The PDK used here is IHP SG13G2 with a modified .lib file: the timing, capacitance and power values were changed, while the .lef, .gds and wire RC files are unchanged. All results below are for the modified .lib, and differ from what the original PDK gives.

$ cat src/rtl/alu_issue.sv
// alu_issue: RV32I ALU/branch decode and issue stage with a valid/ready handshake on both sides.
// Ports: clk, rst (async, active-high); in_valid/in_ready, instr, rs1_data, rs2_data;
//        out_valid/out_ready, A, B, S, illegal, illegal_cnt.
// Build option: ALU_ISSUE_SKID_EN adds a one-entry skid buffer and a registered in_ready.
module alu_issue #(
  parameter int CNT_W = 16
) (
  input  logic             clk,
  input  logic             rst,
  input  logic             in_valid,
  output logic             in_ready,
  input  logic [31:0]      instr,
  input  logic [31:0]      rs1_data,
  input  logic [31:0]      rs2_data,
  output logic             out_valid,
  input  logic             out_ready,
  output logic [31:0]      A,
  output logic [31:0]      B,
  output logic [5:0]       S,
  output logic             illegal,
  output logic [CNT_W-1:0] illegal_cnt
);

  typedef struct packed {
    logic [31:0] a;
    logic [31:0] b;
    logic [5:0]  s;
    logic        ill;
  } op_t;

  op_t        dec;
  op_t        out_q;
  logic [6:0] opc;
  logic [2:0] f3;
  logic [6:0] f7;
  logic       in_fire;
  logic       out_fire;
  logic       unused;

  assign opc      = instr[6:0];
  assign f3       = instr[14:12];
  assign f7       = instr[31:25];
  assign unused   = ^{instr[19:15], instr[11:7]};
  assign in_fire  = in_valid && in_ready;
  assign out_fire = out_valid && out_ready;

  assign A       = out_q.a;
  assign B       = out_q.b;
  assign S       = out_q.s;
  assign illegal = out_q.ill;

  // Anything not recognised falls through as an illegal op with raw operands.
  always_comb begin
    dec.a   = rs1_data;
    dec.b   = rs2_data;
    dec.s   = 6'd0;
    dec.ill = 1'b1;
    case (opc)
      7'b0110011: begin
        if (f7 == 7'b0000000 ||
            (f7 == 7'b0100000 && (f3 == 3'b000 || f3 == 3'b101))) begin
          dec.s   = {instr[30], f3, 2'b01};
          dec.ill = 1'b0;
        end
      end
      7'b0010011: begin
        if (f3 == 3'b001 || f3 == 3'b101) begin
          // Shifts: only SRAI may carry funct7 = 0100000.
          if (f7 == 7'b0000000 ||
              (f3 == 3'b101 && f7 == 7'b0100000)) begin
            dec.b   = {27'd0, instr[24:20]};
            dec.s   = {f3[2] & instr[30], f3, 2'b01};
            dec.ill = 1'b0;
          end
        end else begin
          // Immediate bit 30 is data here, never the SUB select.
          dec.b   = {{20{instr[31]}}, instr[31:20]};
          dec.s   = {1'b0, f3, 2'b01};
          dec.ill = 1'b0;
        end
      end
      7'b1100011: begin
        if (f3[2:1] != 2'b01) begin
          dec.s   = {1'b1, f3, 2'b11};
          dec.ill = 1'b0;
        end
      end
      default: ;
    endcase
  end

`ifdef ALU_ISSUE_SKID_EN
  op_t  skid_q;
  logic skid_v;

  // Registered ready: upstream sees backpressure one cycle late,
  // the skid entry absorbs the op that was in flight.
  assign in_ready = !skid_v;

  always_ff @(posedge clk or posedge rst) begin
    if (rst) begin
      out_q     <= '0;
      out_valid <= 1'b0;
      skid_q    <= '0;
      skid_v    <= 1'b0;
    end else if (skid_v) begin
      if (out_ready) begin
        out_q  <= skid_q;
        skid_v <= 1'b0;
      end
    end else if (in_fire) begin
      if (!out_valid || out_ready) begin
        out_q     <= dec;
        out_valid <= 1'b1;
      end else begin
        skid_q <= dec;
        skid_v <= 1'b1;
      end
    end else if (out_ready) begin
      out_valid <= 1'b0;
    end
  end
`else
  assign in_ready = !out_valid || out_ready;

  always_ff @(posedge clk or posedge rst) begin
    if (rst) begin
      out_q     <= '0;
      out_valid <= 1'b0;
    end else if (in_fire) begin
      out_q     <= dec;
      out_valid <= 1'b1;
    end else if (out_ready) begin
      out_valid <= 1'b0;
    end
  end
`endif

  always_ff @(posedge clk or posedge rst) begin
    if (rst) begin
      illegal_cnt <= '0;
    end else if (out_fire && out_q.ill) begin
      illegal_cnt <= illegal_cnt + 1'b1;
    end
  end

endmodule
$ cat config.mk
export PLATFORM = ihp-sg13g2
export DESIGN_NAME = alu_issue
export DESIGN_NICKNAME = d
export VERILOG_FILES = /design/src/rtl/alu_issue.sv
export SDC_FILE = /design/constraint.sdc
export NUM_CORES = 1
export LEC_CHECK = 0
export BUFFER_PORTS_ARGS = -buffer_cell sg13g2_buf_1
export CORE_ASPECT_RATIO = 1.25
export CORE_UTILIZATION = 35
export CTS_CLUSTER_SIZE = 6
export DETAILED_ROUTE_END_ITERATION = 10
export LIB_FILES = /design/modified/sg13g2_stdcell_typ_1p20V_25C.lib
export PLACE_DENSITY_LB_ADDON = 0.3
export SYNTH_ARGS = -nofsm -noshare
export SYNTH_HDL_FRONTEND = slang
export SYNTH_SLANG_ARGS = --single-unit
$ cat constraint.sdc
create_clock -name clk -period 1.75 [get_ports clk]
set_input_delay 0 -clock clk [delete_from_list [all_inputs] [get_ports clk]]
set_output_delay 0 -clock clk [all_outputs]
set_load 0.01 [all_outputs]
$ cat ihp-sg13g2_excerpts/config.mk
# From ihp-sg13g2/config.mk (excerpt)
# A value set with ?= is a default, which the design's own settings replace.
export DONT_USE_CELLS += \
sg13g2_lgcp_1 \
sg13g2_sighold \
sg13g2_slgcp_1 \
sg13g2_dfrbp_2
export CORE_MARGIN ?= 17.5
export PLACE_DENSITY ?= 0.65
export MIN_ROUTING_LAYER    ?= Metal2
export MAX_ROUTING_LAYER    ?= Metal5
$ cat ihp-sg13g2_excerpts/tech.lef
# From ihp-sg13g2/lef/sg13g2_tech.lef (excerpt)
LAYER Metal1
  TYPE ROUTING ;
  DIRECTION HORIZONTAL ;
  PITCH 0.42 ;
  WIDTH 0.16 ;
END Metal1
LAYER Metal2
  TYPE ROUTING ;
  DIRECTION VERTICAL ;
  PITCH 0.48 ;
  WIDTH 0.20 ;
END Metal2
LAYER Metal3
  TYPE ROUTING ;
  DIRECTION HORIZONTAL ;
  PITCH 0.42 ;
  WIDTH 0.20 ;
END Metal3
LAYER Metal4
  TYPE ROUTING ;
  DIRECTION VERTICAL ;
  PITCH 0.48 ;
  WIDTH 0.20 ;
END Metal4
LAYER Metal5
  TYPE ROUTING ;
  DIRECTION HORIZONTAL ;
  PITCH 0.42 ;
  WIDTH 0.20 ;
END Metal5
# From ihp-sg13g2/lef/sg13g2_stdcell.lef (excerpt)
SITE CoreSite
  CLASS CORE ;
  SIZE 0.48 BY 3.78 ;
END CoreSite
$ cat ihp-sg13g2_excerpts/setRC.tcl
# From ihp-sg13g2/setRC.tcl (excerpt)
# Resistance in kohm and capacitance in pF, per um of wire. Final timing uses extracted values instead.
set_layer_rc -layer Metal2 -resistance 2.53519E-03 -capacitance 1.69121E-04
set_layer_rc -layer Metal3 -resistance 1.54329E-03 -capacitance 1.82832E-04
set_layer_rc -layer Metal4 -resistance 6.31424E-04 -capacitance 1.66454E-04
set_layer_rc -layer Metal5 -resistance 6.84051E-04 -capacitance 8.57431E-05
set_wire_rc -signal -resistance 2.07259E-03 -capacitance 1.73072E-04
set_wire_rc -clock -resistance 2.48603E-03 -capacitance 1.44812E-04
$ cat ihp-sg13g2_excerpts/modified/cells.lib
/* modified .lib (not the original values) */
/* Excerpt of the modified library that the flow read. Cells: for some kinds of gate, the type with
   the most instances after synthesis of run 1. Some cells of the worst setup path after layout of
   run 1 are included. Delay tables are given for some arcs of that path, cut to the rows and
   columns near its slews and loads. Where several tables fit an arc's edges, the slowest sets its
   delay; tables that set no delay on this path are left out. Further tables are examples, with
   their first few index points only. Everything else is left out. */
/* /design/modified/sg13g2_stdcell_typ_1p20V_25C.lib (modified) */
library (sg13g2_stdcell_typ_1p20V_25C) {
  delay_model : table_lookup;
  capacitive_load_unit (1,pf);
  leakage_power_unit : "1pW";
  time_unit : "1ns";
  voltage_unit : "1V";
  nom_voltage : 1.2;
  power_lut_template (POWER_7x7ds1) {
    variable_1 : input_transition_time;
    variable_2 : total_output_net_capacitance;
  }
  lu_table_template (TIMING_DELAY_7x7ds1) {
    variable_1 : input_net_transition;
    variable_2 : total_output_net_capacitance;
  }
  power_lut_template (passive_POWER_7x1ds1) {
    variable_1 : input_transition_time;
  }
  cell (sg13g2_a22oi_1) {
    area : 10.8486;
    cell_leakage_power : 143.031;
    pin (Y) {
      direction : "output";
      function : "!((A1*A2)+(B1*B2))";
      max_capacitance : 0.3;
      timing () {
        related_pin : "A1";
        timing_sense : negative_unate;
        timing_type : combinational;
        cell_rise (TIMING_DELAY_7x7ds1) {
          index_1 ("0.0186, 0.0966");
          index_2 ("0.001, 0.0234");
          values ( \
            "0.0681349, 0.233793", \
            "0.103355, 0.275759" \
          );
        }
      }
      internal_power () {
        related_pin : "B2";
        rise_power (POWER_7x7ds1) {
          index_1 ("0.0186, 0.0966");
          index_2 ("0.001, 0.0234, 0.039");
          values ( \
            "0.00233809, 0.00255887, 0.00254821", \
            "0.00209882, 0.00235456, 0.00240915" \
          );
        }
      }
    }
    pin (A1) {
      direction : "input";
      capacitance : 0.00307257;
      rise_capacitance : 0.00304976;
      fall_capacitance : 0.00309538;
    }
    pin (A2) {
      direction : "input";
      capacitance : 0.00306473;
      rise_capacitance : 0.00311559;
      fall_capacitance : 0.00301389;
    }
    pin (B1) {
      direction : "input";
      capacitance : 0.00300749;
      rise_capacitance : 0.0031433;
      fall_capacitance : 0.00287169;
    }
    pin (B2) {
      direction : "input";
      capacitance : 0.00298524;
      rise_capacitance : 0.003048;
      fall_capacitance : 0.00292248;
    }
  }
  cell (sg13g2_and2_1) {
    area : 9.072;
    cell_leakage_power : 96.327;
    pin (X) {
      direction : "output";
      function : "(A*B)";
      max_capacitance : 0.3;
    }
    pin (A) {
      direction : "input";
      capacitance : 0.00193235;
      rise_capacitance : 0.00193372;
      fall_capacitance : 0.00193096;
    }
    pin (B) {
      direction : "input";
      capacitance : 0.00192745;
      rise_capacitance : 0.00196802;
      fall_capacitance : 0.00188688;
    }
  }
  cell (sg13g2_and4_1) {
    area : 14.5152;
    pin (X) {
      direction : "output";
      function : "(A*B*C*D)";
      max_capacitance : 0.3;
      timing () {
        related_pin : "D";
        timing_sense : positive_unate;
        timing_type : combinational;
        cell_rise (TIMING_DELAY_7x7ds1) {
          index_1 ("0.0966, 0.174, 0.3294");
          index_2 ("0.0234, 0.039, 0.0648");
          values ( \
            "0.233289, 0.275511, 0.342958", \
            "0.253352, 0.295564, 0.363048", \
            "0.285224, 0.328177, 0.395795" \
          );
        }
      }
    }
    pin (A) {
      direction : "input";
      capacitance : 0.00180103;
      rise_capacitance : 0.00179086;
      fall_capacitance : 0.00181119;
    }
    pin (B) {
      direction : "input";
      capacitance : 0.0018968;
      rise_capacitance : 0.001923;
      fall_capacitance : 0.0018706;
    }
    pin (C) {
      direction : "input";
      capacitance : 0.0018933;
      rise_capacitance : 0.00192658;
      fall_capacitance : 0.00186003;
    }
    pin (D) {
      direction : "input";
      capacitance : 0.00189935;
      rise_capacitance : 0.0019398;
      fall_capacitance : 0.0018589;
    }
  }
  cell (sg13g2_buf_1) {
    area : 7.2576;
    cell_leakage_power : 100.388;
    pin (X) {
      direction : "output";
      function : "A";
      max_capacitance : 0.3;
      timing () {
        related_pin : "A";
        timing_sense : positive_unate;
        timing_type : combinational;
        cell_rise (TIMING_DELAY_7x7ds1) {
          index_1 ("0.0186, 0.0966, 0.174");
          index_2 ("0.001, 0.0234, 0.039");
          values ( \
            "0.0422458, 0.0980178, 0.135057", \
            "0.0705282, 0.126844, 0.163944", \
            "0.0882198, 0.145162, 0.182192" \
          );
        }
      }
    }
    pin (A) {
      direction : "input";
      capacitance : 0.00174281;
      rise_capacitance : 0.0017654;
      fall_capacitance : 0.00172022;
    }
  }
  cell (sg13g2_dfrbpq_1) {
    area : 48.9888;
    cell_leakage_power : 280.784;
    pin (Q) {
      direction : "output";
      function : "IQ";
      max_capacitance : 0.3;
      timing () {
        related_pin : "CLK";
        timing_sense : non_unate;
        timing_type : rising_edge;
        cell_rise (TIMING_DELAY_7x7ds1) {
          index_1 ("0.0186, 0.0966");
          index_2 ("0.001, 0.0234");
          values ( \
            "0.15006, 0.212694", \
            "0.186128, 0.249314" \
          );
        }
      }
    }
    pin (CLK) {
      direction : "input";
      capacitance : 0.00188338;
      rise_capacitance : 0.00201916;
      fall_capacitance : 0.00172498;
      internal_power () {
        rise_power (passive_POWER_7x1ds1) {
          index_1 ("0.0186, 0.0966, 0.174");
          values ( \
            "0.00927931, 0.00895482, 0.008977" \
          );
        }
      }
    }
    pin (D) {
      direction : "input";
      capacitance : 0.000965342;
      rise_capacitance : 0.00095848;
      fall_capacitance : 0.00097221;
    }
    pin (RESET_B) {
      direction : "input";
      capacitance : 0.00345893;
      rise_capacitance : 0.00346568;
      fall_capacitance : 0.0034533;
    }
    ff (IQ,IQN) {
      clear : "RESET_B'";
      clocked_on : "CLK";
      next_state : "D";
    }
  }
  cell (sg13g2_inv_1) {
    area : 5.4432;
    cell_leakage_power : 34.6518;
    pin (Y) {
      direction : "output";
      function : "!(A)";
      max_capacitance : 0.3;
      timing () {
        related_pin : "A";
        timing_sense : negative_unate;
        timing_type : combinational;
        cell_rise (TIMING_DELAY_7x7ds1) {
          index_1 ("0.0186, 0.0966");
          index_2 ("0.001, 0.0234");
          values ( \
            "0.0318753, 0.13159", \
            "0.0617418, 0.197437" \
          );
        }
      }
    }
    pin (A) {
      direction : "input";
      capacitance : 0.00263805;
      rise_capacitance : 0.00268566;
      fall_capacitance : 0.00259045;
    }
  }
  cell (sg13g2_mux2_1) {
    area : 18.144;
    cell_leakage_power : 214.315;
    pin (X) {
      direction : "output";
      function : "(!S*A0)+(S*A1)";
      max_capacitance : 0.3;
      timing () {
        related_pin : "A0";
        timing_sense : positive_unate;
        timing_type : combinational;
        cell_rise (TIMING_DELAY_7x7ds1) {
          index_1 ("0.0186, 0.0966");
          index_2 ("0.001, 0.0234, 0.039");
          values ( \
            "0.0660981, 0.125182, 0.16232", \
            "0.0958103, 0.155173, 0.192392" \
          );
        }
      }
      internal_power () {
        related_pin : "S";
        rise_power (POWER_7x7ds1) {
          index_1 ("0.0186, 0.0966");
          index_2 ("0.001, 0.0234, 0.039");
          values ( \
            "0.00862293, 0.0089845, 0.00901063", \
            "0.00853616, 0.00887939, 0.00893487" \
          );
        }
      }
    }
    pin (A0) {
      direction : "input";
      capacitance : 0.00214102;
      rise_capacitance : 0.00217372;
      fall_capacitance : 0.00210832;
    }
    pin (A1) {
      direction : "input";
      capacitance : 0.00222115;
      rise_capacitance : 0.00225371;
      fall_capacitance : 0.00218859;
    }
    pin (S) {
      direction : "input";
      capacitance : 0.00388874;
      rise_capacitance : 0.00392437;
      fall_capacitance : 0.0038531;
    }
  }
  cell (sg13g2_nand2_1) {
    area : 7.2576;
    cell_leakage_power : 47.9349;
    pin (Y) {
      direction : "output";
      function : "!(A*B)";
      max_capacitance : 0.3;
    }
    pin (A) {
      direction : "input";
      capacitance : 0.00196243;
      rise_capacitance : 0.0019908;
      fall_capacitance : 0.00193407;
    }
    pin (B) {
      direction : "input";
      capacitance : 0.00202512;
      rise_capacitance : 0.0021053;
      fall_capacitance : 0.00194494;
    }
  }
  cell (sg13g2_nand4_1) {
    area : 10.8864;
    pin (Y) {
      direction : "output";
      function : "!(A*B*C*D)";
      max_capacitance : 0.3;
      timing () {
        related_pin : "D";
        timing_sense : negative_unate;
        timing_type : combinational;
        cell_fall (TIMING_DELAY_7x7ds1) {
          index_1 ("0.0186, 0.0966");
          index_2 ("0.001, 0.0234");
          values ( \
            "0.115309, 0.362637", \
            "0.151224, 0.403079" \
          );
        }
      }
    }
    pin (A) {
      direction : "input";
      capacitance : 0.0019523;
      rise_capacitance : 0.00197368;
      fall_capacitance : 0.00193091;
    }
    pin (B) {
      direction : "input";
      capacitance : 0.00204703;
      rise_capacitance : 0.00211275;
      fall_capacitance : 0.00198131;
    }
    pin (C) {
      direction : "input";
      capacitance : 0.00205977;
      rise_capacitance : 0.00213413;
      fall_capacitance : 0.00198541;
    }
    pin (D) {
      direction : "input";
      capacitance : 0.00203955;
      rise_capacitance : 0.00212246;
      fall_capacitance : 0.00195665;
    }
  }
  cell (sg13g2_nor2_1) {
    area : 7.2576;
    cell_leakage_power : 66.3388;
    pin (Y) {
      direction : "output";
      function : "!(A+B)";
      max_capacitance : 0.3;
    }
    pin (A) {
      direction : "input";
      capacitance : 0.00301027;
      rise_capacitance : 0.00298206;
      fall_capacitance : 0.00303849;
    }
    pin (B) {
      direction : "input";
      capacitance : 0.00288987;
      rise_capacitance : 0.00296284;
      fall_capacitance : 0.00281689;
    }
  }
  cell (sg13g2_nor3_2) {
    area : 16.3296;
    pin (Y) {
      direction : "output";
      function : "!(A+B+C)";
      max_capacitance : 0.6;
      timing () {
        related_pin : "C";
        timing_sense : negative_unate;
        timing_type : combinational;
        cell_rise (TIMING_DELAY_7x7ds1) {
          index_1 ("0.174, 0.3294, 0.6408");
          index_2 ("0.001, 0.0468");
          values ( \
            "0.0863048, 0.322851", \
            "0.10649, 0.383992", \
            "0.135659, 0.484005" \
          );
        }
      }
    }
    pin (A) {
      direction : "input";
      capacitance : 0.00570209;
      rise_capacitance : 0.00563697;
      fall_capacitance : 0.00576722;
    }
    pin (B) {
      direction : "input";
      capacitance : 0.00569428;
      rise_capacitance : 0.00569265;
      fall_capacitance : 0.00569591;
    }
    pin (C) {
      direction : "input";
      capacitance : 0.00551613;
      rise_capacitance : 0.00568572;
      fall_capacitance : 0.00534653;
    }
  }
  cell (sg13g2_o21ai_1) {
    area : 9.072;
    cell_leakage_power : 116.509;
    pin (Y) {
      direction : "output";
      function : "!((A1+A2)*B1)";
      max_capacitance : 0.3;
      timing () {
        related_pin : "A1";
        timing_sense : negative_unate;
        timing_type : combinational;
        cell_rise (TIMING_DELAY_7x7ds1) {
          index_1 ("0.0186, 0.0966");
          index_2 ("0.001, 0.0234");
          values ( \
            "0.0882308, 0.295188", \
            "0.12586, 0.337962" \
          );
        }
      }
    }
    pin (A1) {
      direction : "input";
      capacitance : 0.00249495;
      rise_capacitance : 0.00256349;
      fall_capacitance : 0.0024264;
    }
    pin (A2) {
      direction : "input";
      capacitance : 0.00247204;
      rise_capacitance : 0.00261038;
      fall_capacitance : 0.00233371;
    }
    pin (B1) {
      direction : "input";
      capacitance : 0.00237513;
      rise_capacitance : 0.00244172;
      fall_capacitance : 0.00230853;
    }
  }
  cell (sg13g2_or4_1) {
    area : 14.5152;
    cell_leakage_power : 80.6709;
    pin (X) {
      direction : "output";
      function : "(A+B+C+D)";
      max_capacitance : 0.3;
      timing () {
        related_pin : "A";
        timing_sense : positive_unate;
        timing_type : combinational;
        cell_rise (TIMING_DELAY_7x7ds1) {
          index_1 ("0.0186, 0.0966, 0.174");
          index_2 ("0.001, 0.0234");
          values ( \
            "0.0871395, 0.176976", \
            "0.142713, 0.232352", \
            "0.181115, 0.272347" \
          );
        }
      }
    }
    pin (A) {
      direction : "input";
      capacitance : 0.00183737;
      rise_capacitance : 0.00184672;
      fall_capacitance : 0.00182802;
    }
    pin (B) {
      direction : "input";
      capacitance : 0.00177298;
      rise_capacitance : 0.0017979;
      fall_capacitance : 0.00174806;
    }
    pin (C) {
      direction : "input";
      capacitance : 0.00174972;
      rise_capacitance : 0.00178591;
      fall_capacitance : 0.00171353;
    }
    pin (D) {
      direction : "input";
      capacitance : 0.00169143;
      rise_capacitance : 0.00176546;
      fall_capacitance : 0.00161739;
    }
  }
  cell (sg13g2_xnor2_1) {
    area : 14.5152;
    cell_leakage_power : 171.395;
    pin (Y) {
      direction : "output";
      function : "!(A^B)";
      max_capacitance : 0.3;
      timing () {
        related_pin : "B";
        timing_sense : positive_unate;
        timing_type : combinational;
        when : "A";
        cell_fall (TIMING_DELAY_7x7ds1) {
          index_1 ("0.0966, 0.174, 0.3294");
          index_2 ("0.001, 0.0234");
          values ( \
            "0.159056, 0.30236", \
            "0.190864, 0.335939", \
            "0.236469, 0.385581" \
          );
        }
      }
    }
    pin (A) {
      direction : "input";
      capacitance : 0.0037666;
      rise_capacitance : 0.00378884;
      fall_capacitance : 0.00374436;
    }
    pin (B) {
      direction : "input";
      capacitance : 0.00340917;
      rise_capacitance : 0.00342344;
      fall_capacitance : 0.0033949;
    }
  }
}
The following results are with the modified .lib, not the original.
---- Use of the excerpt's cells after synthesis of run 1 ----
instances and area
  cell type         count  total area (um^2)
  dfrbpq_1          88     4311.0
  mux2_1            42     762.0
  nand2_1           32     232.2
  a22oi_1           31     336.3
  inv_1             29     157.9
  xnor2_1           14     203.2
  buf_1             14     101.6
  nor2_1            12     87.1
  nand4_1           5      54.4
  and2_1            5      45.4
  o21ai_1           3      27.2
  and4_1            2      29.0
  or4_1             2      29.0
  nor3_2            1      16.3
  other types (12)  39     415.5
  all cells         319    6808.3

---- Slew, load and delay along the final worst setup path of run 1 ----
With extracted wires. A load is pins plus wire; the timer also models wire resistance, so a delay can differ from the table's value at that load.
launch
  path type ............................... register to register
  clock arrival at the launching flip-flop .. 0.2135 ns
arcs
  cell type  pins      edges         wire delay to the input (ns)  slew at the input (ns)  load (pF)  cell delay (ns)  arrival at the output (ns)
  dfrbpq_1   CLK to Q  rise to rise  0.0000                        0.0205                  0.0191     0.2013           0.4148
  nand4_1    D to Y    rise to fall  0.0004                        0.0816                  0.0148     0.2984           0.7135
  nor3_2     C to Y    fall to rise  0.0001                        0.2654                  0.0145     0.1748           0.8884
  and4_1     D to X    rise to rise  0.0001                        0.1566                  0.0247     0.2522           1.1406
  buf_1      A to X    rise to rise  0.0006                        0.1103                  0.0166     0.1130           1.2542
  nand4_1    C to Y    rise to fall  0.0001                        0.0652                  0.0042     0.1669           1.4212
  xnor2_1    B to Y    fall to fall  0.0000                        0.1266                  0.0018     0.1763           1.5974
at the end point
  arrival time ............................ 1.5975 ns
  data required time ...................... 1.8452 ns
  slack ................................... 0.2478 ns

The following results are with the modified .lib, not the original.
==> key figures, run 1 <==
Worst setup path
  – Critical Path Fanout Max: 6
  – CP Data Required Time: between 1.5 and 2 ns
  – CP max-delay cell: nand4_1
  – CP endpoint kind: flip-flop
  – R2R Path Start: illegal
  – Worst R2R End: illegal_cnt[11]
  – CP Capture Point: illegal_cnt[11]
  – Register-to-Register Path Depth: 6
  – CP Cell Sequence: nand4_1, nor3_2, and4_1, buf_1, nand4_1, xnor2_1
  – Critical path type: flip-flop to flip-flop
  – Crit path launch: illegal
  – R2R setup slack: between 0.2 and 0.25 ns
  – Cell mode on critical path: nand4_1
  – Crit start category: flip-flop
  – Crit path arrival time: roughly 1.6 ns
  – Max stage delay on crit path: approximately 0.3 ns

CTS
  – Clock tree buffer depth: 2
  – Clk Tree Root Cell: buf_8
  – Worst skew pair latency: 0.22 ns
  – Reg clk slew, reported paths: 0.02 ns
  – Clk sink count: 88
  – H-tree depth: 4
  – CTS tree: done
  – Num CTS Buffers: 17
  – PostCTS Resize Cnt: 0

STA
  – Clock Skew: ~0.0028 ns
  – Max-slew violation count: 0
  – Final setup vio count: 0
  – Fin crit share: 0.858
  – Rel. slew slack: 0.880
  – Max-fanout violation count: 1
  – RSZ-0062 raised after global routing: no
  – Setup ws final: 0.248 ns
  – Sum Neg Setup Slack: 0 ns
  – Slew @ Worst Pin: 0.300 ns
  – Final Critical Period: 1.50 ns
  – Final count of hold timing violations: 0
  – Hold Slack: 0.00994 ns
  – F_max: 666 MHz

Placement
  – Post-Place Worst Slack: 0.247 ns
  – Post-DP HPWL: 12,600 um
  – Post-placement cell area: 8240 um2
  – Buffers on Ports: 178
  – Gpl congestion: 0.601

Hold path
  – Worst min path class: input pin to flip-flop

Power
  – PnR Total Power: 5870 uW
  – Power Density: 589 nW/um2
  – VDD IR-drop max: 6.43 mV
  – LEAKAGE: 0.529 uW

Routing
  – Vias: 3,222
  – Routed len/inst: between 20 and 30 um
  – Via density: 5.38
  – Final WL: 16,500 um
  – Drt initial violations: 150
  – Wl on Metal2: 9280 um
  – Metal3 wire len: 7070 um
  – Pre-antenna DRT Iters: 4
  – Metal4 Wirelength: between 100 and 150 um
  – Detail Route Antenna Nets: 0
  – DRC: 0
  – Top Layer Used: Metal4

Final layout
  – Layout cell share with drive strength beyond 1: 0.0451
  – Commonest non-fill, non-tap cells in the layout: buf_1, dfrbpq_1, dlygate4sd3_1, mux2_1, nand2_1
  – Commonest non-fill, non-tap cell in the layout: buf_1
  – Layout Nets: 693
  – Final instance area: 9960 um2
  – N_diodes: 0
  – Area delta synth->final: 46.2%

Global routing
  – Initial antenna violation count: 0
  – GRT Overall Usage: 0.0743
  – Vias in the first global route: 3,488
  – Remaining global-route overflow: 0
  – Pin count of the biggest net entering global routing: 17
  – First-pass GRT wire length: between 20,000 and 30,000 um

Synthesis
  – Syn Nets: 419
  – Post-Syn Instances: 319
  – Syn Area/Cell: 21.3 um2
  – Post-synth cell types: 26
  – Syn Std Cell Area: 6810 um2
  – Ys Warns: 1
  – Yosys reg bits: 88
  – Sequential share of the synthesized area: 0.633

Floorplan
  – IO Pins: between 150 and 200
  – Initial Util: 0.362
  – Die H: 191 um
  – Row count: 40
  – Core area: between 15,000 and 20,000 um2
  – Die Area: ~31,000 um2
  – Chip Width: 160 um
  – Tap Count: 0

Run status
  – Failing checks: fanout limit
  – Status: complete, but fails checks

Job
  – Number of max-cap violations: 0
[final cells by class]
type                       instances  area [um2]
fill                            1005        8840
inverter                          29         160
clock buffer                      25         822
multi-input combinational        185        2190
sequential                        88        4310
timing repair buffer             272        2470
[registers in the layout, summed over array words and instances, names as in the netlist]
name,count
B,32
illegal,1
out_valid,1
S,6
A,32
illegal_cnt,16
[report_power, final]
group          total (uW)  internal (uW)  switching (uW)
Sequential           2640           2550            90.8
Clock                2520           2020             500
Combinational         705            403             301
Total                5870           4970             892
[metal layers]
metal,vias to the layer above,global-route usage
Metal3,32,0.109
Metal2,1469,0.199
Metal1,1721,-
Metal4,0,0
Metal5,-,0
[Yosys cell counts, drive strengths merged]
cell type | count | area, um2
mux2 | 42 | 762
nand2 | 32 | 232
nand2b | 3 | 27.2
nor2b | 5 | 45.4
inv | 29 | 158
o21ai | 3 | 27.2
a22oi | 31 | 336
nor2 | 12 | 87.1
a21oi | 11 | 99.8
xor2 | 2 | 29.0
dfrbpq | 88 | 4310
nand3 | 7 | 63.5
nor3 | 1 | 16.3
xnor2 | 14 | 203
buf | 17 | 149
a21o | 2 | 25.4
a221oi | 1 | 14.5
and2 | 5 | 45.4
and3 | 4 | 50.8
and4 | 2 | 29.0
nand4 | 5 | 54.4
or3 | 1 | 12.7
or4 | 2 | 29.0
[critical path, delay by kind of cell (launching register included)]
kind                      cells  cell delay [ns]
buffers and inverters         1             0.11
xor gates and xnor gates      1             0.18
DFF                           1             0.20
and+or+nand+nor               4             0.89
[worst min-delay path by stage]
stage / startpoint / to / slack, ns / depth (start not counted)
after floorplan: rs1_data[0] / A[0] / 0.11 / 1
after global placement: rs1_data[26] / A[26] / 0.16 / 2
after detailed placement: rs1_data[0] / A[0] / 0.16 / 2
after CTS: out_ready / illegal_cnt[0] / 0.0007 / 3
after global routing: rs2_data[2] / B[2] / 0.002 / 3
final: out_ready / illegal_cnt[0] / 0.01 / 3
[per-stage QoR]
stage                     cells  utilization
after floorplan             319            -
after global placement      519        0.438
after global routing        599        0.530
after detailed placement    519        0.438
after CTS                   599        0.530
final                       599        0.530
[timing repair]
| action | in CTS | in global routing |
|---|---|---|
| setup buffers | 0 | 0 |
| hold buffers | 55 | 0 |
| hold endpoints to repair | 55 | 0 |
[cells by family (layout without fill, tap and decap cells)]
family | count (synthesis) | count (layout) | synth area share
muxes | 42 | 42 | 0.112
and+or+nand+nor | 79 | 79 | 0.102
AOI/OAI and AO/OA | 48 | 48 | 0.0739
DFF | 88 | 88 | 0.633
buffers and inverters | 46 | 326 | 0.0450
xor gates and xnor gates | 16 | 16 | 0.0341
Power figures use the tool's default switching activity.
==> run 2, diff against run 1 <==
--- a/config.mk
+++ b/config.mk
@@ -7,8 +7,7 @@
 export LEC_CHECK = 0
 export BUFFER_PORTS_ARGS = -buffer_cell sg13g2_buf_1
 export CORE_ASPECT_RATIO = 1.25
-export CORE_UTILIZATION = 35
-export CTS_CLUSTER_SIZE = 6
+export CORE_UTILIZATION = 43
 export DETAILED_ROUTE_END_ITERATION = 10
 export LIB_FILES = /design/modified/sg13g2_stdcell_typ_1p20V_25C.lib
 export PLACE_DENSITY_LB_ADDON = 0.3
The following results are with the modified .lib, not the original.
==> run 2 against run 1 <==
Against the previous run:
- the flow still finishes with violations (fanout limit)
- first-iteration DRC count fell by 20%
- clock power fell by 42%
- cell area fell by 0.97%
- critical path depth rose by 3
- fmax fell by 10%
- worst hold slack improved by 0.0097 ns
- clock skew barely moved
==> key figures, run 2 (synthesis results as in run 1) <==
Run status
  – Status: complete, but fails checks
  – Failing checks: fanout limit

Worst setup path
  – Critical Path Fanout Max: 8
  – Crit path launch: instr[29]
  – Crit path arrival time: 1.81 ns
  – Critical path type: input pin to flip-flop
  – R2R Path Start: illegal
  – Crit start category: input pin
  – Crit path buffers/inverters: 4
  – CP max-delay cell: dlygate4sd3_1
  – Critical path's top delay family: buffers and inverters
  – Max stage delay on crit path: 0.32 ns
  – CP Cell Sequence: dlygate4sd3_1, buf_1, or4_1, or4_1, a21o_1, buf_1, mux2_1, dlygate4sd3_1, mux2_1
  – CP endpoint kind: flip-flop
  – CP Data Required Time: 1.89 ns

STA
  – Max-slew violation count: 0
  – Slew @ Worst Pin: approximately 0.29 ns
  – Final Critical Period: 1.67 ns
  – Hold Slack: 0.0197 ns
  – Sum Neg Setup Slack: 0 ns
  – Final setup vio count: 0
  – Final count of hold timing violations: 0
  – RSZ-0062 raised after global routing: no
  – F_max: between 500 and 600 MHz
  – Fin crit share: 0.956
  – Rel. slew slack: 0.885
  – Max-fanout violation count: 1
  – Clock Skew: 0.00289 ns

Power
  – Reg power frac: 0.545
  – PnR Total Power: 4860 uW
  – Int Pwr: 4060 uW
  – Switching Share: 0.165
  – Clk pwr share: 0.304
  – VDD IR-drop max: 11.1 mV
  – Power Density: about 490 nW/um2
  – LEAKAGE: 0.346 uW
  – P_sw: 801 uW
  – Gate power share: 0.152

Final layout
  – Commonest non-fill, non-tap cells in the layout: buf_1, dfrbpq_1, dlygate4sd3_1, mux2_1, nand2_1
  – Filler instances: between 700 and 800
  – Layout Nets: 709
  – Layout cell share with drive strength beyond 1: 0.0439
  – Final std cells w/o fill: 615
  – Commonest non-fill, non-tap cell in the layout: buf_1
  – Storage element area: 4310 um2
  – Multi-input logic area: 2190 um2
  – N_diodes: 0
  – Area delta synth->final: 44.8%
  – Post-layout util: 0.648

Global routing
  – Metal2 GRT Util: 0.237
  – Metal3 usage: 0.136
  – Initial antenna violation count: 0
  – Most used routing layer: Metal2
  – Metal4 Track Usage GR: 0.00580
  – Pin count of the biggest net entering global routing: 17
  – First-pass GRT wire length: 26,100 um
  – Remaining global-route overflow: 0
  – Vias in the first global route: roughly 3,600
  – GRT Overall Usage: 0.0917

Hold path
  – Worst min path class: input pin to flip-flop
  – Hold_sp: rs2_data[10]

Floorplan
  – Core area: 15,200 um2
  – Die H: approximately 180 um
  – Tap Count: 0
  – Initial Util: 0.447
  – Chip Width: 148 um
  – Row count: 36
  – Die Area: 25,900 um2
  – IO Pins: approximately 190

CTS
  – Worst skew pair latency: approximately 0.25 ns
  – CTS tree: done
  – Clk sink count: 88
  – H-tree depth: 4
  – Num CTS Buffers: 17
  – Clk Tree Root Cell: buf_4
  – Reg clk slew, reported paths: 0.03 ns
  – Clock tree buffer depth: 2

Routing
  – Metal3 wire len: 7310 um
  – Vias: 3,368
  – Wl on Metal2: 9290 um
  – Via density: between 5 and 6
  – Metal4 Wirelength: 555 um
  – Final WL: 17,200 um
  – DRC: 0
  – Detail Route Antenna Nets: 0
  – Pre-antenna DRT Iters: 4
  – Drt initial violations: 120
  – Routed len/inst: 27.9 um

Placement
  – Post-DP HPWL: approximately 12,000 um
  – Buffers on Ports: 178
  – Gpl congestion: 0.570
  – Post-placement cell count: 519

Job
  – Number of max-cap violations: 0
## run 2: cell types whose count changed in the layout (fill, tap and decap cells not counted)
cell and delta:
buf_16 -16, buf_4 +1, dlygate4sd3_1 +16, buf_8 +15
## run 2: worst reg2reg max path: cells and delay by family, from the launching register on
kind	cells	stage delay [ns]
AND/OR/NAND/NOR	4	0.86
XOR/XNOR	1	0.17
flip-flops	1	0.18
buffers and inverters	1	0.12
## run 2: what timing repair did
action,4_1_cts,5_1_grt
setup buffers,0,0
hold buffers,71,0
hold endpoints to repair,66,0
gates resized for setup,0,0
## run 2: metal layers
metal	vias to the layer above	share of wire
Metal4	0	0.032
Metal5	-	0
Metal3	66	0.43
Metal2	1545	0.54
Metal1	1757	-
## run 2: power by group through the flow
stage	sequential [uW]	combinational, uW	clock [uW]
after floorplan	2710	214	0
after global placement	2650	601	0
after detailed placement	2650	610	0
after CTS	2640	742	1510
after global routing	2670	810	1580
final	2650	737	1470
## run 2: path summary, 6_finish.rpt
check                      slack, ns        endpoint  cells past startpoint
min                             0.02           B[10]                      3
max in group asynchronous       1.24            S[3]                      6
max                             0.08            B[4]                      9
min in group asynchronous       0.10           B[29]                      3
min reg2reg                     0.28           A[23]                      1
max reg2reg                     0.29  illegal_cnt[8]                      6
## run 2: through the flow
stage | instance area (um2) | setup WS, ns
2_1_floorplan | 6810 | 0.487
3_3_place_gp | 8240 | 0.350
3_5_place_dp | 8240 | 0.274
4_1_cts | 9860 | 0.0943
5_1_grt | 9860 | 0.0317
6_report | 9860 | 0.0778
## run 2: cell type report
cell class	count	share of cell area
Multi-Input combinational cell	185	0.222
Clock buffer	25	0.0471
Timing Repair Buffer	288	0.277
Inverter	29	0.0162
Sequential cell	88	0.437
==> run 3, diff against run 2 <==
==> constraint.sdc (replaced) <==
create_clock -name clk -period 1.5 [get_ports clk]
set_input_delay 0 -clock clk [delete_from_list [all_inputs] [get_ports clk]]
set_output_delay 0 -clock clk [all_outputs]
set_load 0.01 [all_outputs]
The following results are with the modified .lib, not the original.
==> run 3 against run 2 <==
Against the previous run:
- the run still ends with fanout limit unresolved
- sequential power rose by 16%
- final cell count rose by 1.5%
- sequential share of layout area fell by 0.51 points
- critical path depth did not move
- critical path type unchanged
==> key figures, run 3 (synthesis results as in run 1) <==
STA
  – Max-fanout violation count: 1
  – Final count of hold timing violations: 0
  – Final setup vio count: 0
  – Fin crit share: 0.974
  – Clock Skew: 0.00258 ns
  – F_max: 685 MHz
  – Final Critical Period: between 1 and 1.5 ns
  – RSZ-0062 raised after global routing: no
  – Rel. slew slack: 0.888
  – Sum Neg Setup Slack: 0 ns
  – Slew @ Worst Pin: 0.282 ns
  – Max-slew violation count: 0

Floorplan
  – Tap Count: 0
  – Chip Width: between 100 and 150 um
  – IO Pins: 189
  – Die H: about 180 um
  – Core area: 15,200 um2
  – Initial Util: 0.447
  – Die Area: 25,900 um2
  – Row count: 36

Routing
  – Top Layer Used: Metal4
  – Detail Route Antenna Nets: 0
  – Final WL: 17,400 um
  – Metal3 wire len: between 7000 and 8000 um
  – Routed len/inst: 27.8 um
  – DRC: 0
  – Pre-antenna DRT Iters: 4
  – Metal4 Wirelength: 219 um
  – Vias: roughly 3,400
  – Wl on Metal2: 9860 um
  – Via density: ~5.5
  – Drt initial violations: 140

Final layout
  – N_diodes: 0
  – Final instance area: 9980 um2
  – Commonest non-fill, non-tap cells in the layout: buf_1, dfrbpq_1, dlygate4sd3_1, mux2_1, nand2_1
  – Layout Nets: approximately 700
  – Area delta synth->final: 46.5%
  – Post-layout util: 0.656
  – Commonest non-fill, non-tap cell in the layout: buf_1
  – Filler instances: 689
  – Layout cell share with drive strength beyond 1: 0.0481

Placement
  – Post-DP HPWL: about 13,000 um
  – Buffers on Ports: ~180
  – Gpl congestion: around 0.58
  – Post-placement cell area: 8270 um2

CTS
  – Clk sink count: 88
  – Clk Tree Root Cell: buf_4
  – H-tree depth: 4
  – Clock tree buffer depth: 2
  – CTS tree: done
  – Num CTS Buffers: 17
  – Setup bufs post-CTS: 0
  – Worst skew pair latency: roughly 0.25 ns
  – Reg clk slew, reported paths: 0.03 ns
  – PostCTS Resize Cnt: 0
  – Hold Buf Count CTS: 75

Worst setup path
  – Critical Path Fanout Max: 7
  – Critical path's top delay family: buffers and inverters
  – Worst path depth: 9
  – Crit path arrival time: ~1.6 ns
  – CP Data Required Time: 1.64 ns
  – CP endpoint kind: flip-flop
  – Critical path type: input pin to flip-flop
  – CP max-delay cell: dlygate4sd3_1
  – CP Cell Sequence: dlygate4sd3_1, buf_1, nor2b_1, or4_1, a21o_1, buf_2, mux2_1, dlygate4sd3_1, mux2_1
  – Register-to-Register Path Depth: 6
  – Crit start category: input pin
  – Crit path buffers/inverters: 4
  – Max stage delay on crit path: 0.32 ns

Power
  – LEAKAGE: between 0.3 and 0.4 uW
  – Power Density: 570 nW/um2
  – VDD IR-drop max: 6.70 mV

Global routing
  – Pin count of the biggest net entering global routing: 17
  – Vias in the first global route: roughly 3,700
  – GRT Overall Usage: 0.0927
  – Remaining global-route overflow: 0
  – Initial antenna violation count: 0
  – First-pass GRT wire length: ~26,000 um

Run status
  – Status: complete, but fails checks
  – Failing checks: fanout limit

Hold path
  – Worst hold stages: 3
  – Worst min path class: input pin to flip-flop

Job
  – Number of max-cap violations: 0
==> run 3: report_power, final <==
part           internal, uW  total, uW  switching (uW)
combinational           516        880             364
clock                  1260       1730             470
sequential             2980       3080             109
total                  4750       5690             943
==> run 3: per-stage QoR <==
stage | cells | hold WS, ns | setup slack [ns] | power [uW]
after CTS | 623 | 0.000627 | 0.0650 | 5730
after global routing | 624 | 0.00633 | 0.00543 | 5940
after global placement | 523 | 0.161 | 0.179 | 3790
after detailed placement | 523 | 0.163 | 0.153 | 3820
final | 624 | 0.0145 | 0.0393 | 5690
after floorplan | 319 | 0.113 | 0.237 | 3410
==> run 3: worst register-to-register path, delay by kind of cell (launching register included) <==
family	cells	stage delay, ns
flops	1	0.18
buf+inv	1	0.11
simple gates	4	0.77
xor+xnor	1	0.17
==> run 3: routing by layer <==
| metal | vias to the layer above | track usage |
|---|---|---|
| Metal5 | - | 0 |
| Metal2 | 1589 | 0.247 |
| Metal1 | 1776 | - |
| Metal3 | 38 | 0.136 |
| Metal4 | 0 | 0.00106 |
==> run 3: path summary, 6_finish.rpt <==
check                                   from         endpoint  slack, ns
worst min register to register         A[24]            A[24]       0.28
min in group asynchronous                rst            A[27]       0.09
worst max register to register       illegal  illegal_cnt[10]       0.14
worst max-delay path               instr[30]             B[0]       0.04
worst min-delay path            rs2_data[10]            B[10]       0.01
max in group asynchronous                rst   illegal_cnt[3]       1.02
==> run 3: final cells by class <==
type	count	area, um2	area share
clock buffer	25	464	0.0466
inverter	29	160	0.0160
multi-input combinational	185	2190	0.220
sequential	88	4310	0.432
timing repair buffer	297	2850	0.286
